===== config.mk =====
export PLATFORM = ihp-sg13g2
export DESIGN_NAME = spi_frame_master
export DESIGN_NICKNAME = d
export VERILOG_FILES = /design/src/rtl/spi_frame_master.sv
export SDC_FILE = /design/constraint.sdc
export NUM_CORES = 1
export LEC_CHECK = 0
export BUFFER_PORTS_ARGS = -buffer_cell sg13g2_buf_2
export CAP_MARGIN = 5
export CORE_MARGIN = 18
export CORE_UTILIZATION = 50
export DETAILED_ROUTE_END_ITERATION = 8
export GPL_TIMING_DRIVEN = 0
export PLACE_DENSITY_LB_ADDON = 0.12
export SLEW_MARGIN = 20
export SYNTH_ARGS = -nofsm -noshare
export SYNTH_HDL_FRONTEND = slang
export SYNTH_SLANG_ARGS = --single-unit

===== constraint.sdc =====
create_clock -name clock_in -period 1.55 [get_ports clock_in]
set_input_delay 0.155 -clock clock_in [delete_from_list [all_inputs] [get_ports clock_in]]
set_output_delay 0.155 -clock clock_in [all_outputs]
set_load 0.02 [all_outputs]

===== src/rtl/spi_frame_master.sv =====
// Framed SPI master: sends one byte per cs-low frame on mosi and captures the
// slave's framed reply on miso. Single clock, posedge only, shared with the slave.
module spi_frame_master #(
    parameter int DATA_W     = 8,
    parameter int GAP_CYCLES = 2,
    parameter int TIMEOUT    = 31
) (
    input  logic              clock_in,
    input  logic              rs,
    input  logic [DATA_W-1:0] tx_data,
    input  logic              tx_valid,
    output logic              tx_ready,
    output logic [DATA_W-1:0] rx_data,
    output logic              rx_valid,
    output logic              rx_err,
    output logic              busy,
    output logic              cs,
    output logic              mosi,
    input  logic              miso
);

    localparam int BW = (DATA_W > 1) ? $clog2(DATA_W) : 1;
    localparam int TW = $clog2(TIMEOUT + 1);
    localparam int GW = (GAP_CYCLES > 1) ? $clog2(GAP_CYCLES) : 1;
    localparam logic [BW-1:0] BIT_TOP  = BW'(DATA_W - 1);
    localparam logic [TW-1:0] TO_LAST  = TW'(TIMEOUT - 1);
    localparam logic [GW-1:0] GAP_LOAD = GW'(GAP_CYCLES - 1);
    localparam logic [GW-1:0] GAP_ONE  = GW'(1);

    typedef enum logic [2:0] {IDLE, SELECT, START, SHIFT, STOP, WAIT_RX, GAP} tx_state_t;
    typedef enum logic [2:0] {R_IDLE, R_HUNT, R_DATA, R_STOP, R_DONE} rx_state_t;

    tx_state_t         state_r, state_s;
    rx_state_t         rstate_r, rstate_s;
    logic [DATA_W-1:0] tx_sreg_r, tx_sreg_s;
    logic [BW-1:0]     tx_bit_r, tx_bit_s;
    logic [DATA_W-1:0] rx_sreg_r, rx_sreg_s;
    logic [BW-1:0]     rx_bit_r, rx_bit_s;
    logic [TW-1:0]     tout_r, tout_s;
    logic [GW-1:0]     gap_r, gap_s;
    logic              cs_r, cs_s;
    logic              mosi_r, mosi_s;
    logic              rx_valid_r, rx_err_r, err_s;
    logic [DATA_W-1:0] rx_data_r, data_s;
    logic              busy_r, ready_r;
    logic              accept_s, done_s;

    assign accept_s = tx_valid & ready_r;

    // Rx hunter: armed on accept, finds the start bit, shifts the reply, checks stop or times out
    always_comb begin
        rstate_s  = rstate_r;
        rx_sreg_s = rx_sreg_r;
        rx_bit_s  = rx_bit_r;
        tout_s    = tout_r;
        done_s    = 1'b0;
        err_s     = rx_err_r;
        data_s    = rx_data_r;
        case (rstate_r)
            R_IDLE: begin
                if (accept_s) begin
                    rstate_s = R_HUNT;
                    tout_s   = '0;
                end else begin
                    rstate_s = R_IDLE;
                end
            end
            R_HUNT: begin
                tout_s = tout_r + 1'b1;
                if (miso == 1'b0) begin
                    rstate_s = R_DATA;
                    rx_bit_s = BIT_TOP;
                end else if (tout_r == TO_LAST) begin
                    rstate_s = R_DONE;
                    done_s   = 1'b1;
                    err_s    = 1'b1;
                    data_s   = '0;
                end else begin
                    rstate_s = R_HUNT;
                end
            end
            R_DATA: begin
                rx_sreg_s = {rx_sreg_r[DATA_W-2:0], miso};
                rx_bit_s  = rx_bit_r - 1'b1;
                if (rx_bit_r == '0) begin
                    rstate_s = R_STOP;
                end else begin
                    rstate_s = R_DATA;
                end
            end
            R_STOP: begin
                rstate_s = R_DONE;
                done_s   = 1'b1;
                err_s    = ~miso;
                data_s   = rx_sreg_r;
            end
            R_DONE:  rstate_s = R_IDLE;
            default: rstate_s = R_IDLE;
        endcase
    end

    // Tx FSM next state; rx completion overrides whatever the tx path is doing
    always_comb begin
        state_s   = state_r;
        tx_sreg_s = tx_sreg_r;
        tx_bit_s  = tx_bit_r;
        gap_s     = gap_r;
        case (state_r)
            IDLE: begin
                if (accept_s) begin
                    state_s   = SELECT;
                    tx_sreg_s = tx_data;
                end else begin
                    state_s = IDLE;
                end
            end
            SELECT: state_s = START;
            START: begin
                state_s  = SHIFT;
                tx_bit_s = BIT_TOP;
            end
            SHIFT: begin
                if (tx_bit_r == '0) begin
                    state_s = STOP;
                end else begin
                    tx_bit_s = tx_bit_r - 1'b1;
                end
            end
            STOP:    state_s = WAIT_RX;
            WAIT_RX: state_s = WAIT_RX;
            GAP: begin
                if (gap_r == GAP_ONE) begin
                    state_s = IDLE;
                end else begin
                    gap_s = gap_r - GAP_ONE;
                end
            end
            default: state_s = IDLE;
        endcase
        // cs stays high GAP_CYCLES cycles in total, the final one being IDLE
        if (done_s) begin
            gap_s = GAP_LOAD;
            if (GAP_CYCLES > 1) begin
                state_s = GAP;
            end else begin
                state_s = IDLE;
            end
        end else begin
            gap_s = gap_s;
        end
    end

    // Line values decoded from the next state so cs/mosi come straight from flops
    always_comb begin
        cs_s = (state_s == IDLE) || (state_s == GAP);
        case (state_s)
            START:   mosi_s = 1'b0;
            SHIFT:   mosi_s = tx_sreg_s[tx_bit_s];
            default: mosi_s = 1'b1;
        endcase
    end

    // State and output registers
    always_ff @(posedge clock_in) begin
        if (rs) begin
            state_r    <= IDLE;
            rstate_r   <= R_IDLE;
            tx_sreg_r  <= '0;
            tx_bit_r   <= '0;
            rx_sreg_r  <= '0;
            rx_bit_r   <= '0;
            tout_r     <= '0;
            gap_r      <= '0;
            cs_r       <= 1'b1;
            mosi_r     <= 1'b1;
            rx_valid_r <= 1'b0;
            rx_err_r   <= 1'b0;
            rx_data_r  <= '0;
            busy_r     <= 1'b0;
            ready_r    <= 1'b1;
        end else begin
            state_r    <= state_s;
            rstate_r   <= rstate_s;
            tx_sreg_r  <= tx_sreg_s;
            tx_bit_r   <= tx_bit_s;
            rx_sreg_r  <= rx_sreg_s;
            rx_bit_r   <= rx_bit_s;
            tout_r     <= tout_s;
            gap_r      <= gap_s;
            cs_r       <= cs_s;
            mosi_r     <= mosi_s;
            rx_valid_r <= done_s;
            rx_err_r   <= err_s;
            rx_data_r  <= data_s;
            busy_r     <= (state_s != IDLE);
            ready_r    <= (state_s == IDLE);
        end
    end

    assign tx_ready = ready_r;
    assign busy     = busy_r;
    assign cs       = cs_r;
    assign mosi     = mosi_r;
    assign rx_valid = rx_valid_r;
    assign rx_err   = rx_err_r;
    assign rx_data  = rx_data_r;

endmodule

==> results of run 1 <==
==> state kept, by name (all words and copies together) (netlist names), 3 cells and up <==
name       count
rx_bit_r       3
rx_sreg_r      8
tx_sreg_r      8
state_r        3
rx_data        8
tx_bit_r       3
tout_r         5
rstate_r       3
==> kinds of logic after synthesis <==
logic type | count (synthesis)
mux | 6
xor+xnor | 3
flops | 48
buf+inv | 24
other cells | 1
compound gates | 56
simple gates | 109
==> final cells by class <==
cell class	count	area, sq um
flip-flops and latches	48	2350
tie cells	48	348
fillers	409	2960
multi-input cells	174	1660
plain buffers	12	111
inverters	12	65.3
clock buffers	9	131
repair buffers	35	305
==> cell usage in the layout (no fill, tap or decap), types with 4 or more instances in the layout <==
master,instances
sg13g2_a21oi_1,33
sg13g2_a22oi_1,9
sg13g2_buf_1,18
sg13g2_buf_2,25
sg13g2_buf_4,13
sg13g2_dfrbpq_1,48
sg13g2_inv_1,12
sg13g2_mux2_2,4
sg13g2_nand2_1,41
sg13g2_nand2b_1,6
sg13g2_nor2_1,26
sg13g2_nor2b_1,6
sg13g2_nor3_1,9
sg13g2_o21ai_1,11
sg13g2_or2_1,5
sg13g2_tiehi,48
==> worst min-delay path: stages <==
cell            delay (ns)
sg13g2_buf_2          0.06
sg13g2_nand2_1        0.03
sg13g2_a21oi_1        0.05
==> how the worst max path moves through the flow <==
stage / to / slack, ns
2_1_floorplan: mosi / 0.38
3_3_place_gp: mosi / 0.13
3_5_place_dp: rx_err / 0.03
4_1_cts: rx_err / 0.01
5_1_grt: rx_err / 0.004
6_report: rx_err / 0.15
==> per-stage QoR <==
step                hold slack (ns)  worst slack (ns)  std cells
floorplan                     0.242             0.383        294
global placement              0.288             0.125        318
detailed placement            0.291            0.0343        329
CTS                          0.0867            0.0137        338
global route                 0.0816           0.00449        338
finish                       0.0987             0.151        338
==> power by group through the flow <==
stage / logic, mW / clock network (mW) / registers, mW
after floorplan: 0.544 / 0 / 2.01
after global placement: 0.716 / 0 / 2.00
after detailed placement: 0.740 / 0 / 2.01
after CTS: 0.742 / 0.494 / 1.98
after global routing: 0.827 / 0.535 / 2.00
final: 0.747 / 0.477 / 1.99
==> synthesized netlist by cell type, drive strengths merged (4+ instances only) <==
master / instances
buf: 12
nor2b: 6
nor3: 11
nand2: 41
dfrbpq: 48
o21ai: 11
mux2: 4
nand2b: 7
inv: 12
or2: 6
nor2: 27
a21oi: 34
a22oi: 9
==> routing by layer <==
metal | part of all wire, % | vias to the layer above | track usage [%]
Metal5 | 0 | - | 0
Metal2 | 53 | 846 | 17.7
Metal1 | - | 1014 | -
Metal3 | 44 | 42 | 10.3
Metal4 | 3.0 | 0 | 0.118
==> results.txt, run 1 <==
* Run status: finished, final reports clean
- Number of violations reported at the end of detailed-routing iteration 0: between 70 and 80
- Detailed-routed wire length on Metal4: ~220 um
- Hold Path Sink: tx_sreg_r[6]
- The worst-case IR drop observed on VDD is roughly 0.0057 V.
- Post-synth design cell area: roughly 4200 sq um
- The post-route netlist has between 10% and 20% of its cells at a drive strength greater than 1.
- The die is ~130 um wide.
* Hpwl dp: 5.68 mm
* Setup repair after global routing missed its margin: no
- TritonCTS created 9 clock buffers.
- Starting density of the core: between 50% and 60%
- Dividing the detail-routed wire length by the instance count gives roughly 22 um.
* Required arrival time at the worst endpoint: about 1.6 ns
- Switching share of power: approximately 23%
- In this design, the critical path's most frequently occurring cell is sg13g2_buf_1.
* Combinational family with the most area after synthesis: simple AND/OR/NAND/NOR gates
- Mean instance size in the synthesized netlist: between 15 and 20 sq um
- The net count of the finished layout is between 300 and 400.
* H-tree lvl count: 3
* Via count of the first global-routing pass: between 1500 and 2000
- Compound-cell area share of the yosys netlist: about an eighth
- Die Footprint: roughly 16000 sq um
- Clock tree synthesis found a total of 48 sinks.
* Power share of the clock group: 14.9%
* Comb power frac: between 20% and 30%
- Number of post-CTS setup repair buffers: 0
- Counting instances, the worst hold path has a depth of 3.
* Final-report hold violation count: 0
- Worst Reg2Reg Path Length in Cells: 6
- Post-Route Setup TNS: 0 ns
- Of the total synthesized cell area, the portion taken by AND, OR, NAND and NOR gates is a little over a fifth.
- GRT Total Usage: 6.81%
* Clock slew at reported path FFs: 0.05 ns
* Largest fanout on the critical path: 8
* Crit path arrival time: about 1.5 ns
- Minimum clock period after layout: approximately 1.4 ns
- Buffer depth of the longest clock path: 2
- In this run the register-to-register setup slack is 0.15 ns.
- For this design the total switching power over the nets is between 700 and 800 uW.
- Post-synthesis sequential element count: 48
- Final Max Tran Viols: 0
- Internal portion of total power: roughly 2.5 mW
- In this run the critical register-to-register path is captured at rx_err.
- The startpoint identified for the worst hold timing path is tx_data[6].
- Worst setup path category: reg -> reg
* Antenna diodes: 0
- Max_slew headroom: around four fifths
* Final cycle utilization of the critical path: 90.2%
- Antenna violation net count after detailed routing: 0
- The worst setup path is launched from a flop.
* PD cells: ~650 nW/um^2
* Number of distinct library cell variants in the gate-level netlist after synthesis: 30
- The startpoint identified for the worst register-to-register timing path is rstate_r[1].
- Number of buffers added on ports: 24
* Core region area: about 8000 sq um
- For this run, design rule violations remaining after detail routing come to 0.
* Post-synth top area share: around 56%
* Synthesis warning total: 1
- The synthesized netlist devotes approximately 1.0% of its cell area to XOR and XNOR gates.
- Largest net degree at the start of global routing: 9
- The initial antenna violation count was 0.
* Number of core rows: 23
- The slowest stage of the critical path is the sg13g2_dfrbpq_1 cell.
- Metal3 wire length: 3.24 mm
* Critical path buffer and inverter count: 2
* Post-Route Skew: ~0.0055 ns
- The min-delay analysis places its worst path in the category in -> reg.
* Post-place instance area: 4830 sq um
- Summing the sequential cell areas from Yosys gives between 50% and 60% of the chip area.
- Main area contributors after synthesis: sg13g2_dfrbpq_1, sg13g2_a21oi_1, sg13g2_nand2_1
- The first global-routing pass estimated 11.9 mm of wire.
- The area growth from synthesis to layout is 18.5%.
- In this run the vertical extent of the chip is ~130 um.
- Of the post-synthesis cell area, the part taken by muxes is under 10%.
- The first detailed-routing pass ran for 4 iterations.
- CTS placed an instance of sg13g2_buf_4 at the clock tree root.
- Wires add up to approximately 7.4 mm.
- Clock tree from TritonCTS: built
* Actual slew at the worst max-slew pin: 0.466 ns
- Dominant cell type by area after synthesis: sg13g2_dfrbpq_1
- Gates resized during post-CTS repair numbered 0.
- During tapcell insertion the tool placed 0 well taps.
- Grouping stages by cell kind, the critical path spends the most delay in compound AO/OA/AOI/OAI gates.
- Instance count of the mapped netlist: between 200 and 250
* Finished layout cell area: between 4000 and 5000 sq um
- Number of hold buffers added after cts: 0
- Biggest cell delay along the critical path: around 0.22 ns
- Residual overflow from global routing: 0
- The max-fanout violation count came to 0.
- The detailed router put a total of slightly below 4 mm of wire on Metal2.
- Counting buffers and inverters, the worst setup path is 6 cells deep.
- Sequential share of power: between 60% and 70%
- Setup violations remaining at the end of the flow were counted as 0.
- Static Leakage: between 200 and 250 nW
- Vias: 1902
- Highest achievable clock rate: a little over 700 MHz
- Number of max-cap violations: 0
- Routability congestion estimate: roughly 0.47
- Crit path launch: rstate_r[1]
* Power, Total: roughly 3.2 mW
* CP endpoint kind: flop
* Main synth FF type: sg13g2_dfrbpq_1
- 26 I/O pins were placed.
* Utilization after layout: a little over three fifths
* Clk Latency, worst-skew pair: approximately 0.24 ns
- In the routed layout, each cell is associated on average with a via count of roughly 5.6.
* Ordered list of cells on the worst path: nand2b_1, nor3_1, a21oi_2, buf_1, buf_1, a221oi_1
Power figures use the tool's default switching activity.
==> inputs of run 2 (changes only) <==
--- a/config.mk
+++ b/config.mk
@@ -12,6 +12,7 @@
 export DETAILED_ROUTE_END_ITERATION = 8
 export GPL_TIMING_DRIVEN = 0
 export PLACE_DENSITY_LB_ADDON = 0.12
+export REMOVE_ABC_BUFFERS = 1
 export SLEW_MARGIN = 20
 export SYNTH_ARGS = -nofsm -noshare
 export SYNTH_HDL_FRONTEND = slang
==> run 2 against run 1 <==
  * Register-to-register slack worse by 0.03 ns
  * Combinational power decreased by 0.9%
  * Routed wire length is 14% lower
  * Flip-flop and latch count unchanged
  * Largest power group unchanged
  * Non-clock buffer count shrank 4
  * Sequential power hardly changed
  * Global-route usage down 0.91 points
  * Cell count decreased by 1.2%
  * Clock power is 3% lower
  * Setup slack lost 0.035 ns
==> results.txt, run 2 (synthesized netlist as in run 1, its figures left out) <==
- Wire length of the first global-routing pass: 10.8 mm
- From synthesis to final layout, the design area changed by 18.3%.
- The max-fanout violation count came to 0.
- Number of antenna violations at the first check in global routing: 0
- Class of the worst hold path: in -> reg
- The number of max-slew violations in the final report was 0.
* Reg2Reg Setup Slack: 0.12 ns
- Minimum clock period after layout: about 1.4 ns
* Utilization after layout: 62.6%
- Critical path buffer and inverter count: 2
- The floorplan has 23 rows.
* Post-Route Setup TNS: 0 ns
- Finished layout cell area: a little under 5000 sq um
* Max_slew headroom: slightly above 80%
- Final-report hold violation count: 0
* Biggest cell delay along the critical path: between 0.2 and 0.3 ns
- Number of violations reported at the end of detailed-routing iteration 0: 69
- Actual slew at the worst max-slew pin: approximately 0.43 ns
- Last element of the critical path: mosi
- Clock slew at reported path FFs: around 0.05 ns
- Worst setup path category: reg -> reg
- Final cycle utilization of the critical path: slightly above 90%
* Place WS: -0.156 ns
- Largest fanout on the critical path: 8
- Vias: around 1800
- DR pass1 iterations: 4
* Commonest non-fill, non-tap cell in the layout: sg13g2_tiehi
* Post-layout worst setup margin: 0.116 ns
* Post-DR vias/cell: roughly 5.4
- Data arrives at the worst endpoint at ~1.5 ns.
- Dividing the detail-routed wire length by the instance count gives 19.1 um.
- The H-tree generated during clock tree synthesis spans 3 levels.
* Post-route insts no fill: 334
* Starting density of the core: between 50% and 60%
- Largest net degree at the start of global routing: 9
- Die extent in x: between 100 and 150 um
- The wire-length estimate of the detail-placed layout is ~4.9 mm.
* Number of max-cap violations: 0
- Most frequent cells in the layout: sg13g2_tiehi, sg13g2_dfrbpq_1, sg13g2_nand2_1
- The repair_antennas step left the layout with diodes totalling 0.
- Power, Total: between 3 and 4 mW
- The flow ran to the end, and the final reports show no timing, DRC or antenna violations.
- Highest achievable clock rate: roughly 700 MHz
* Post-Route Skew: 0.00556 ns
- Global routing finished with a remaining overflow of 0.
* Crit path launch type: flop
- After detailed placement, the total cell area comes to roughly 4800 sq um.
- Clock root buffer: sg13g2_buf_4
* Master of the slowest instance on the critical path: sg13g2_mux4_1
- Clock latency on the worst-skew pair, taken at its later pin, is between 0.2 and 0.25 ns.
- # setup viols final: 0
* PD cells: between 600 and 700 nW/um^2
- At the end of routability-driven placement, the weighted congestion stood at between 0.4 and 0.5.
* Buffer depth of the longest clock path: 2
- RR Endpoint: mosi
- Count of clock tree sinks: between 40 and 50
* Tapcells inserted: 0
- Crit path launch: state_r[0]
- Core region area: ~7900 sq um
- Family with the most delay on the worst path: simple AND/OR/NAND/NOR gates
* Die Footprint: around 16000 sq um
- Required arrival time at the worst endpoint: around 1.7 ns
- The routed design has ~6.4 mm of wire.
* Path length in cells of the critical path: 8
- For this run, the post-layout net count is 348.
- Number of top-level pins: 26
- Worst Hold Slack: between 0.1 and 0.15 ns
- Ordered list of cells on the worst path: inv_1, nand2b_1, nor2_2, buf_1, mux4_1, nor2_1, nor4_1, or4_1
- Antenna violation net count after detailed routing: 0
* Proportion of layout cells with a drive suffix above 1: 15.0%
* TritonCTS Buffers: 9
* Static Leakage: approximately 200 nW
* Clock tree from TritonCTS: built
- GRT Total Usage: under 10%
- Highest ir drop seen on vdd: ~0.0052 V
- Once placement completed, the tool counted placed cells totaling approximately 320.
- The worst setup path is captured at a flop.
- Worst Reg2Reg Path Length in Cells: 8
- After filler insertion, the fill cell instance count of the layout stands at 430.
- Vert. Die Dim: 128 um
- Number of buffers added on ports: 25
* Via count of the first global-routing pass: 1920
* Startpoint of the lowest-slack register-to-register path: state_r[0]
- Number of DRC violations after detailed routing: 0
[run 2: repair_timing]
action	CTS	global route
setup buffers	1	1
endpoints found under the setup margin	2	1
hold buffers	0	0
pin swaps	1	1
gates resized for setup	3	5
gates cloned	0	0
[run 2: where the power goes]
part	switching [mW]	internal (mW)
clock	0.251	0.213
combinational	0.387	0.353
sequential	0.0759	1.90
[run 2: worst min path at each step]
stage,start,endpoint,slack [ns],cells after the start
after floorplan,rs,gap_r,0.21,1
after global placement,tx_sreg_r[4],tx_sreg_r[4],0.29,2
after detailed placement,tx_sreg_r[1],tx_sreg_r[1],0.29,2
after CTS,tx_data[7],tx_sreg_r[7],0.09,3
after global routing,tx_data[7],tx_sreg_r[7],0.08,3
final,tx_data[7],tx_sreg_r[7],0.10,3
[run 2: layout make-up]
class / count / area, sq um / share of cell area (%)
Multi-Input combinational cell: 174 / 1670 / 33.6
Tie cell: 48 / 348 / 7.02
Clock buffer: 9 / 131 / 2.63
Inverter: 12 / 65.3 / 1.32
Sequential cell: 48 / 2350 / 47.4
Timing Repair Buffer: 43 / 399 / 8.04
[run 2: worst reg2reg max path: cells and delay by family (launching register included)]
family / cells / stage delay (ns)
flops: 1 / 0.21
simple gates: 5 / 0.54
mux: 1 / 0.28
buf+inv: 2 / 0.30
[run 2: layer usage]
layer	global-route usage, %	wire length (um)	vias up
Metal1	-	-	1008
Metal2	14.4	3390	795
Metal3	9.63	2920	15
Metal4	0.147	53	0
Metal5	0	0	-
==> inputs of run 3 (changes only) <==
--- a/config.mk
+++ b/config.mk
@@ -5,13 +5,13 @@
 export SDC_FILE = /design/constraint.sdc
 export NUM_CORES = 1
 export LEC_CHECK = 0
-export BUFFER_PORTS_ARGS = -buffer_cell sg13g2_buf_2
 export CAP_MARGIN = 5
 export CORE_MARGIN = 18
 export CORE_UTILIZATION = 50
 export DETAILED_ROUTE_END_ITERATION = 8
+export DONT_BUFFER_PORTS = 1
 export GPL_TIMING_DRIVEN = 0
-export PLACE_DENSITY_LB_ADDON = 0.12
+export PLACE_DENSITY = 0.68
 export REMOVE_ABC_BUFFERS = 1
 export SLEW_MARGIN = 20
 export SYNTH_ARGS = -nofsm -noshare
==> run 3 against run 2 <==
  * Power is 0.76% lower
  * Clock power hardly changed
  * Cell area is 3.6% lower
  * Register-to-register slack better by 0.03 ns
  * Setup slack better by 0.027 ns
  * Cell count is 6.6% lower
  * Clock skew is 0.00093 ns lower
  * Combinational power is 8.5% lower
  * Maximum frequency is 1.9% higher
==> results.txt, run 3 (synthesized netlist as in run 1, its figures left out) <==
- The initial antenna violation count was 0.
- Tap insertion was completed with 0 tapcells.
- The worst setup path is launched from a flop.
- Pin placement for this block handled 26 I/O pins.
- In the routed layout, each cell is associated on average with a via count of roughly 5.6.
- The share of total power dissipated in sequential elements is approximately 64%.
- Combinational logic is responsible for between 20% and 30% of the overall power.
- After floorplanning, the core was sized to cover between 7000 and 8000 sq um.
- In this run the vertical extent of the chip is roughly 130 um.
- Count of clock tree sinks: 48
* PD cells: about 660 nW/um^2
* Most frequent cells in the layout: sg13g2_dfrbpq_1, sg13g2_tiehi, sg13g2_nand2_1
* Switching share of power: 22.5%
- The max-fanout violation count was 0.
- Reg2Reg Setup Slack: between 0.1 and 0.15 ns
* Number of violations reported at the end of detailed-routing iteration 0: 91
- Of all nets on the critical path, the largest fanout is 8.
* Internal portion of total power: around 2.4 mW
- Number of buffers added on ports: 0
- Proportion of layout cells with a drive suffix above 1: between 8 and 9%
- Vias: between 1500 and 2000
- TritonCTS Buffers: 9
- DR pass1 iterations: 5
* Hpwl dp: between 4 and 5 mm
- Buffer depth of the longest clock path: 2
- Setup repair after global routing missed its margin: no
* Number of inserted filler cells in the final layout: about 440
- Summing internal, switching and leakage power gives around 3.2 mW.
- In this run the horizontal extent of the chip is between 100 and 150 um.
* Detail-routed net length per standard cell: 21.6 um
- Highest ir drop seen on vdd: 0.00669 V
* Clock slew at reported path FFs: about 0.05 ns
* Number of max-cap violations: 0
- CP endpoint kind: flop
- For this run, design rule violations remaining after detail routing come to 0.
- In this run the core area contains 23 standard-cell rows.
- Post-Route Skew: around 0.0046 ns
* Wire length of the first global-routing pass: around 11 mm
* Final cycle utilization of the critical path: around nine tenths
- Starting density of the core: a little over half
- The net count of the finished layout is roughly 330.
- Global routing consumed, over all layers together, 6.03% of the routing resources.
- After global routing the overflow that remains totals 0.
* Layout-stage area growth over the synthesis result: 14.1%
- Data on the critical path is required at its endpoint by between 1.5 and 2 ns.
- In this run the static leakage power is 211 nW.
* Post-place instance area: 4480 sq um
* Antenna diodes: 0
- Summing all flip-flop and latch instances after layout gives 2350 sq um.
* Die Footprint: about 16000 sq um
- At the end of the flow the core is filled with cells to between 60 and 70%.
- The run finished with clean final reports.
- Finished layout cell area: approximately 4800 sq um
- Antenna violation net count after detailed routing: 0
* Clock root buffer: sg13g2_buf_4
- Net switching power of the design: about 710 uW
- Clock tree from TritonCTS: built
- Crit path arrival time: 1.52 ns
* Final-report hold violation count: 0
- # setup viols final: 0
* Clk Latency, worst-skew pair: 0.23 ns
- H-tree lvl count: 3
- Max_slew headroom: between 80 and 90%
- Power share of the clock group: around 15%
- Area taken by multi-input logic gates: approximately 1700 sq um
- Entering global routing, the biggest net connects 18 pins.
- The routed design could run at a clock period as short as between 1 and 1.5 ns.
* Highest achievable clock rate: slightly above 700 MHz
* Routability congestion estimate: ~0.48
- The via count of the first global-routing pass came to about 1800.
* Final Max Tran Viols: 0
- Worst setup path category: reg -> reg
* Actual slew at the worst max-slew pin: between 0.4 and 0.5 ns
* Class of the worst hold path: in -> reg
- The routed design has roughly 6.7 mm of wire.
[run 3: cell count changes in the layout (fill, tap and decap cells not counted), sizes merged]
cell	before	now
dlygate4sd3	0	5
buf	52	25
[run 3: critical path, cell delays in order, from the launching register on]
cell and delay (ns):
sg13g2_dfrbpq_1 0.25, sg13g2_nand2_2 0.09, sg13g2_nand2b_2 0.14, sg13g2_nor2_2 0.08
sg13g2_buf_2 0.14, sg13g2_mux4_1 0.25, sg13g2_nor2_1 0.09, sg13g2_nor4_1 0.07
sg13g2_or4_1 0.20
[run 3: power groups by stage]
stage / registers (mW) / logic (mW) / clock network (mW)
global placement: 2.04 / 0.591 / 0
finish: 2.02 / 0.677 / 0.467
global route: 2.03 / 0.751 / 0.526
floorplan: 2.01 / 0.500 / 0
detailed placement: 2.04 / 0.612 / 0
CTS: 2.02 / 0.664 / 0.483
[run 3: area by class of cell]
type / count / area share (%)
multi-input cells: 174 / 34.9
flip-flops and latches: 48 / 49.1
inverters: 12 / 1.37
repair buffers: 21 / 4.59
tie cells: 48 / 7.28
clock buffers: 9 / 2.73
[run 3: path summary, 6_finish.rpt]
| kind | startpoint | end | cells past startpoint |
|---|---|---|---|
| max reg2reg | tx_ready | mosi | 8 |
| min | tx_data[0] | tx_sreg_r[0] | 2 |
| min reg2reg | tx_sreg_r[7] | tx_sreg_r[7] | 2 |
| max | tx_ready | mosi | 8 |
[run 3: layer usage]
metal   GRT usage (%)  vias up  wire length [um]
Metal1              -      959                 -
Metal2           14.8      768              3550
Metal3           9.92       24              3140
Metal4              0        0                61
Metal5              0        -                 0
[run 3: per-stage QoR]
step | TNS (ns) | hold slack (ns) | worst slack [ns] | cells
3_3_place_gp | -0.0107 | 0.228 | -0.0107 | 282
6_report | 0 | 0.0305 | 0.143 | 312
4_1_cts | 0 | 0.0113 | 0.0367 | 304
5_1_grt | 0 | 0.0124 | 0.0402 | 312
2_1_floorplan | 0 | 0.208 | 0.232 | 282
3_5_place_dp | -0.0137 | 0.231 | -0.0137 | 290
[run 3: repair_timing]
action,4_1_cts,5_1_grt
pin swaps,1,0
hold buffers,4,1
setup buffers,1,0
hold endpoints to repair,17,1
setup endpoints to repair,1,1
gates resized for setup,1,4
